===== src/rtl/inst_buffer_pkg.sv =====
// Shared definitions for the fetch/decode instruction buffer: entry layout and
// exception codes carried alongside each fetched instruction.
package inst_buffer_pkg;

  typedef enum logic [3:0] {
    EXC_NONE = 4'd0,
    EXC_INT  = 4'd1,
    EXC_ADEF = 4'd2,
    EXC_ALE  = 4'd3,
    EXC_SYS  = 4'd4,
    EXC_BRK  = 4'd5,
    EXC_INE  = 4'd6,
    EXC_IPE  = 4'd7
  } exception_t;

  typedef struct packed {
    logic [31:0] pc;
    logic [31:0] inst;
    logic        pred_branch_taken;
    logic [31:0] pred_branch_target;
    logic        have_exception;
    exception_t  exception_type;
  } ib_entry_t;

  localparam int IB_ENTRY_W = $bits(ib_entry_t);

endpackage


===== src/rtl/inst_buffer.sv =====
// Circular instruction buffer: up to FETCH_W writes and ISSUE_W in-order head
// reads per cycle, with a variable consume count and flush on redirect.
module inst_buffer
  import inst_buffer_pkg::*;
#(
  parameter  int DEPTH   = 16,
  parameter  int FETCH_W = 2,
  parameter  int ISSUE_W = 2,
  localparam int CNT_W   = $clog2(DEPTH + 1),
  localparam int CONS_W  = $clog2(ISSUE_W + 1),
  localparam int PTR_W   = $clog2(DEPTH)
) (
  input  logic                          clk,
  input  logic                          reset,
  input  logic                          flush,
  input  logic [FETCH_W-1:0]            in_valid,
  input  logic [FETCH_W*IB_ENTRY_W-1:0] in_entry,
  output logic                          in_ready,
  output logic [ISSUE_W-1:0]            out_valid,
  output logic [ISSUE_W*IB_ENTRY_W-1:0] out_entry,
  input  logic [CONS_W-1:0]             consume,
  output logic [CNT_W-1:0]              count
);

  function automatic logic [CNT_W-1:0] popcount(input logic [FETCH_W-1:0] v);
    logic [CNT_W-1:0] n;
    n = '0;
    for (int i = 0; i < FETCH_W; i++) n = n + CNT_W'(v[i]);
    return n;
  endfunction

  // Number of set bits contiguous from slot 0; anything past the first gap is dropped.
  function automatic logic [CNT_W-1:0] lead_ones(input logic [FETCH_W-1:0] v);
    logic [CNT_W-1:0] n;
    logic             run;
    n   = '0;
    run = 1'b1;
    for (int i = 0; i < FETCH_W; i++) begin
      run = run & v[i];
      n   = n + CNT_W'(run);
    end
    return n;
  endfunction

  logic [IB_ENTRY_W-1:0] mem_q [DEPTH];

  logic [PTR_W-1:0] head_q, head_d;
  logic [PTR_W-1:0] tail_q, tail_d;
  logic [CNT_W-1:0] count_q, count_d;
  logic [CNT_W-1:0] avail;
  logic [CNT_W-1:0] push_n;
  logic [CNT_W-1:0] pop_n;

  assign in_ready = ({1'b0, count_q} + (CNT_W+1)'(FETCH_W)) <= (CNT_W+1)'(DEPTH);
  assign count    = count_q;
  assign avail    = (count_q > CNT_W'(ISSUE_W)) ? CNT_W'(ISSUE_W) : count_q;
  assign pop_n    = (CNT_W'(consume) > avail) ? avail : CNT_W'(consume);
  assign push_n   = in_ready ? lead_ones(in_valid) : '0;

  always_comb begin
    head_d  = head_q;
    tail_d  = tail_q;
    count_d = count_q;
    if (reset || flush) begin
      head_d  = '0;
      tail_d  = '0;
      count_d = '0;
    end else begin
      head_d  = head_q + PTR_W'(pop_n);
      tail_d  = tail_q + PTR_W'(push_n);
      count_d = count_q + push_n - pop_n;
    end
  end

  always_ff @(posedge clk) begin
    head_q  <= head_d;
    tail_q  <= tail_d;
    count_q <= count_d;
  end

  // Storage is not reset; out_valid masking hides stale contents.
  always_ff @(posedge clk) begin
    if (!reset && !flush) begin
      for (int k = 0; k < FETCH_W; k++) begin
        if (CNT_W'(k) < push_n)
          mem_q[tail_q + PTR_W'(k)] <= in_entry[k*IB_ENTRY_W +: IB_ENTRY_W];
      end
    end
  end

  for (genvar gi = 0; gi < ISSUE_W; gi++) begin : g_read
    assign out_valid[gi] = count_q > CNT_W'(gi);
    assign out_entry[gi*IB_ENTRY_W +: IB_ENTRY_W] =
      out_valid[gi] ? mem_q[head_q + PTR_W'(gi)] : '0;
  end

  always_ff @(posedge clk) begin
    if (!reset && !flush) begin
      assert (CNT_W'(consume) <= avail)
        else $warning("inst_buffer: consume %0d exceeds visible entries %0d", consume, avail);
      assert (popcount(in_valid) == lead_ones(in_valid))
        else $warning("inst_buffer: non-contiguous in_valid %b", in_valid);
    end
  end

endmodule


===== config.mk =====
export PLATFORM = asap7
export DESIGN_NAME = inst_buffer
export DESIGN_NICKNAME = d
export VERILOG_FILES = /design/src/rtl/inst_buffer_pkg.sv /design/src/rtl/inst_buffer.sv
export SDC_FILE = /design/constraint.sdc
export NUM_CORES = 2
export LEC_CHECK = 0
export BUFFER_PORTS_ARGS = -buffer_cell BUFx2_ASAP7_75t_R
export CAP_MARGIN = 0
export CORE_ASPECT_RATIO = 2
export CORE_UTILIZATION = 55
export CORNER = TC
export CTS_CLUSTER_SIZE = 10
export DETAILED_ROUTE_END_ITERATION = 12
export HOLD_SLACK_MARGIN = 3.0
export PLACE_DENSITY = 0.74
export SLEW_MARGIN = 20
export SYNTH_ARGS = -nofsm -noshare
export SYNTH_HDL_FRONTEND = slang
export SYNTH_SLANG_ARGS = --single-unit

===== constraint.sdc =====
# times in ps, capacitances in fF
create_clock -name clk -period 1215 [get_ports clk]
set_input_delay 121.5 -clock clk [delete_from_list [all_inputs] [get_ports clk]]
set_output_delay 121.5 -clock clk [all_outputs]
set_load 5 [all_outputs]

# Yosys cells after proc, flatten, opt, wreduce, memory -nomap -nowiden

Memories as Yosys holds them, arrays and structs flattened. A register that Yosys moved wholly into a read port is not among the register bits.
Index checks and enable logic that the tools add are counted.

Add/subtract/negate cells: 8
Multipliers: 0
Divide/modulo/power cells: 0
Magnitude comparators: 7
Equality and inequality tests: 0
Shifts and indexed selects: 0
Multiplexer cells: 12
Bitwise logic cells: 1
Reductions and logical operators: 4

Operators with widths:

| operator              | count |
|---|---|
| $mux W102             | 2 |
| $gt A5 B1 Y1 const B  | 2 |
| $mux W5               | 2 |
| $add A4 B1 Y4 const B | 2 |
| $add A5 B2 Y6 const B | 1 |
| $le A6 B5 Y1 const B  | 1 |
| $mux W1               | 6 |
| $add A5 B2 Y5         | 1 |
| $gt A2 B5 Y1          | 1 |
| $gt A5 B2 Y1 const B  | 1 |
| $sub A5 B5 Y5         | 1 |
| $add A4 B2 Y4         | 1 |
| $add A4 B4 Y4         | 1 |
| $lt A1 B2 Y1 const A  | 2 |
| $mux W4               | 1 |
| $add A1 B1 Y2         | 1 |
| $logic_not A1 Y1      | 2 |
| $mux W2               | 1 |
| $and A1 B1 Y1         | 1 |
| $logic_and A1 B1 Y1   | 1 |
| $logic_or A1 B1 Y1    | 1 |

Bits in registers: 13
Bits in latches: 0
Memory bits (writable): 1632
ROM bits: 0
Bits of input ports: 211
Output and inout port bits: 212
Word-level logic and storage cells: 36
Memories kept: 1

Memories:

| memory | words | bits a word | rd ports | clocked after Yosys merged registers in | write ports | RTL line          | source |
|---|---|---|---|---|---|---|---|
| mem_q  | 16    | 102         | 2        | 1                                       | 2           | inst_buffer.sv:45 | `logic [IB_ENTRY_W-1:0] mem_q [DEPTH];` |

# Logic depth before layout (Yosys ltp)

Depth in word-level cells: 7
Depth in mapped cells: 14
Depth with buffers taken out: 11

# Worst setup path after synthesis

OpenSTA, ideal clock, no wires.

Path type: reg2out
From: register head_q[1]
To: output port out_entry[179]
Data arrival time: 336.5 ps
Required time: 1093.5 ps
Setup slack: 757.0 ps
Cell stages (with the launch flop): 9
Buffers on the path: 3
Cells stage by stage: DFFHQNx1 -> BUFx2 -> BUFx2 -> NAND2x1 -> BUFx2 -> OAI22x1 -> OR3x1 -> OA211x2 -> OA21x2

Cells in the longest elaborated chain, start to end: 3

Ends and longest elaborated chain:

| what                     | RTL line          | source |
|---|---|---|
| start: declaration       | inst_buffer.sv:47 | `logic [PTR_W-1:0] head_q, head_d;` |
| start signal: assignment | inst_buffer.sv:76 | `head_q <= head_d;` |
| $add A4 B1 Y4            | inst_buffer.sv:94 | `out_valid[gi] ? mem_q[head_q + PTR_W'(gi)] : '0;` |
| $mem_v2 Z16 W102         | -                 |  |
| $mux W102                | inst_buffer.sv:94 |  |
| end: declaration         | inst_buffer.sv:20 | `output logic [ISSUE_W*IB_ENTRY_W-1:0] out_entry,` |

No other way between the ends.

# Final worst setup path

From: register head_q[0]
To: output port out_entry[113]

Same word-level chain as after synthesis.

==> run metrics <==
Syn Area/Cell roughly 0.12 sq um; Comb pwr share 0.348; switching pwr between 0.0015 and 0.002 W; critical path's largest stage delay about 140 ps; max_cap viols 0; Post-DP Area 1440 sq um; post-cts hold buffer count 0; commonest non-fill, non-tap cell in the layout DFFHQNx1; Sw Share 0.312; pin count of the biggest net entering global routing 179; crit-path leading delay family buffers and inverters; Rel. slew slack -0.297; GRT overflow 0; Tmin final slightly above 1000 ps; CTS tree built; fraction of power consumed by sequential logic 0.299; DR vias/cell about 11; Non-Filler Instances around 12000; clock skew between 10 and 15 ps; die area 2930 sq um; n_diodes 0; wire per inst roughly 4.6 um; power share of the clock group 0.352; startpoint class of the critical path flip-flop; # port buffers roughly 420; RSZ-0062 raised after global routing no; die height 75.6 um; detailed placement HPWL 26500 um; 1st-iter DRT viols 6408; fmax just under 1 GHz; Post-Synthesis Cells between 10000 and 15000; Via Count about 130k; clock-pin slew on the worst setup and hold paths 12 ps; r2r worst-path depth 8; fin area around 1500 sq um; Final period util 0.840; drt drc 0; Hold Slack between 20 and 30 ps; crit path launch head_q[0]; Crit. End Element output pin; post-synthesis cell area between 1000 and 1500 sq um; Worst VDD drop around 3.4 mV; CP Max Fanout 86; HP Class in -> reg; P&R area growth vs syn 3.35%; vias in the first global route 109257; drt total wl around 55000 um; worst slew pin tran slightly above 400 ps; endpoints failing setup 0; Layout Nets 11566; sequential fraction of the synthesis area 0.322; # H-tree levels 4; clock latency on the worst-skew pair 128 ps; share of cells above drive strength 1 0.287; slowest stage cell on the critical path DFFHQNx3; setup tns final 0 ps; post-synthesis cell type count 42; FF+latch count, synth 1645; Hold Vio Cnt, Final 0; routability cong. 0.599; CP endpoint out_entry[113]; leak pwr between 1500 and 2000 nW; R2R Path End mem_q[9][80]; Design Power about 0.0064 W; area of the multi-input gates roughly 850 sq um; R2R Path Start count[2]; 1st-pass router iterations 8; Ports around 420; Starting Density 0.552; Cell Int Power 0.00438 W; TritonCTS Buffers between 150 and 200; Total GRT Usage 0.213; Buf/Inv on CP 5; Critical Path Stages 9; Required @ worst endpoint roughly 1100 ps; crit path kind reg -> out; crit path DAT 900 ps; wire length of the first global-routing pass around 75000 um; failing checks max-slew violations; CTS root buf BUFx16f; Reg2Reg Setup Slack about 540 ps; Power Density between 4000 and 5000 nW/um^2; setup bufs post-CTS 0; Resize count post-CTS 0; Final ANT Viol Nets 0; Yosys warnings 1; clk sinks 1645; Layout fillers 13531; Clock Path Buffers 4; register area ~480 sq um; num rows 272; status complete, but fails checks; Slew Limit Fails 142; CP cell instances BUFx10, BUFx24, BUFx10, BUFx24, OA211x2, OR3x1, OA211x2, OA21x2, BUFx2; DP Cell Count 11816; most frequent cells in the layout DFFHQNx1, NOR2x1, AO21x1; Die X 38.8 um; Core ar. approximately 2700 sq um; syn_nets 12263
## layout make-up
class,count,area share
multi-input cells,8007,0.554
flip-flops and latches,1645,0.312
clock buffers,208,0.0541
repair buffers,619,0.0408
inverters,889,0.0254
well taps,681,0.0129
clock inverters,3,0.000588
## cells by family (layout without fill, tap and decap cells)
logic type / count (synthesis) / after routing / synth area share
compound gates: 5015 / 5015 / 0.396
simple gates: 2980 / 2980 / 0.176
buf+inv: 2397 / 1719 / 0.105
flops: 1645 / 1645 / 0.322
xor+xnor: 9 / 9 / 0.000970
fa+ha+maj: 3 / 3 / 0.000411
## sequential cells by signal (all words and copies together), names as in the netlist
name,flops
head_q,4
tail_q,4
count,5
mem_q,1632
## routing by layer
layer | track usage | wire length, um | up-vias
M7 | 0.00206 | 76 | -
M2 | 0.434 | 14000 | 69294
M6 | 0.000189 | 103 | 20
M1 | - | - | 42568
M5 | 0.0692 | 3140 | 130
M4 | 0.105 | 12200 | 2554
M3 | 0.435 | 25800 | 17541
## power by group through the flow
stage	clock (W)	combinational (W)	sequential (W)
floorplan	0	0.00174	0.00193
global placement	0	0.00214	0.00195
detailed placement	0	0.00215	0.00195
CTS	0.00222	0.00216	0.00191
global route	0.00228	0.00226	0.00191
finish	0.00225	0.00222	0.00191
## worst min path at each step
stage | from | end | cells after the start
floorplan | mem_q[5][17] | mem_q[5][17] | 2
global placement | mem_q[9][66] | mem_q[9][66] | 2
detailed placement | mem_q[5][77] | mem_q[5][77] | 2
CTS | flush | count[4] | 3
global route | flush | count[2] | 3
finish | flush | count[2] | 3
## per-stage QoR
stage	worst slack, ps	utilization
after CTS	289	0.567
after global placement	456	0.535
after detailed placement	445	0.535
after floorplan	757	-
after global routing	208	0.570
final	194	0.570
## synthesized netlist by cell type (all sizes together)
| library cell | number | area (sq um) |
|---|---|---|
| NAND2 | 848 | 74.2 |
| OA33 | 5 | 0.729 |
| OA21 | 399 | 40.7 |
| OR4 | 2 | 0.219 |
| AND5 | 3 | 0.525 |
| XNOR2 | 8 | 1.28 |
| XOR2 | 1 | 0.160 |
| NOR2 | 1208 | 106 |
| AOI211 | 8 | 1.40 |
| AO22 | 54 | 7.09 |
| OA22 | 462 | 67.4 |
| OA211 | 1151 | 134 |
| AND4 | 3 | 0.306 |
| OAI21 | 64 | 7.46 |
| AO211 | 1 | 0.233 |
| AO21 | 1206 | 106 |
| OR2 | 77 | 6.74 |
| FA | 3 | 0.612 |
| NAND3 | 1 | 0.160 |
| AO222 | 21 | 3.67 |
| AND3 | 139 | 12.3 |
| OAI22 | 34 | 4.96 |
| BUF | 1508 | 117 |
| OR3 | 422 | 36.9 |
| INV | 889 | 38.9 |
| AND2 | 277 | 24.2 |
| DFFHQN | 1645 | 480 |
| OA222 | 7 | 1.22 |
| AO32 | 463 | 54.0 |
| AOI22 | 8 | 1.17 |
| AOI221 | 5 | 1.02 |
| AO221 | 926 | 135 |
| AOI21 | 201 | 23.4 |
## worst reg2reg max path, stage by stage, from the launching register on
cell,delay [ps]
DFFHQNx1,73
OR4x2,69
AND5x2,91
BUFx6f,67
AND2x2,87
BUFx6f,53
BUFx24,79
OA211x2,116
AOI21x1,14
Power figures use the tool's default switching activity.
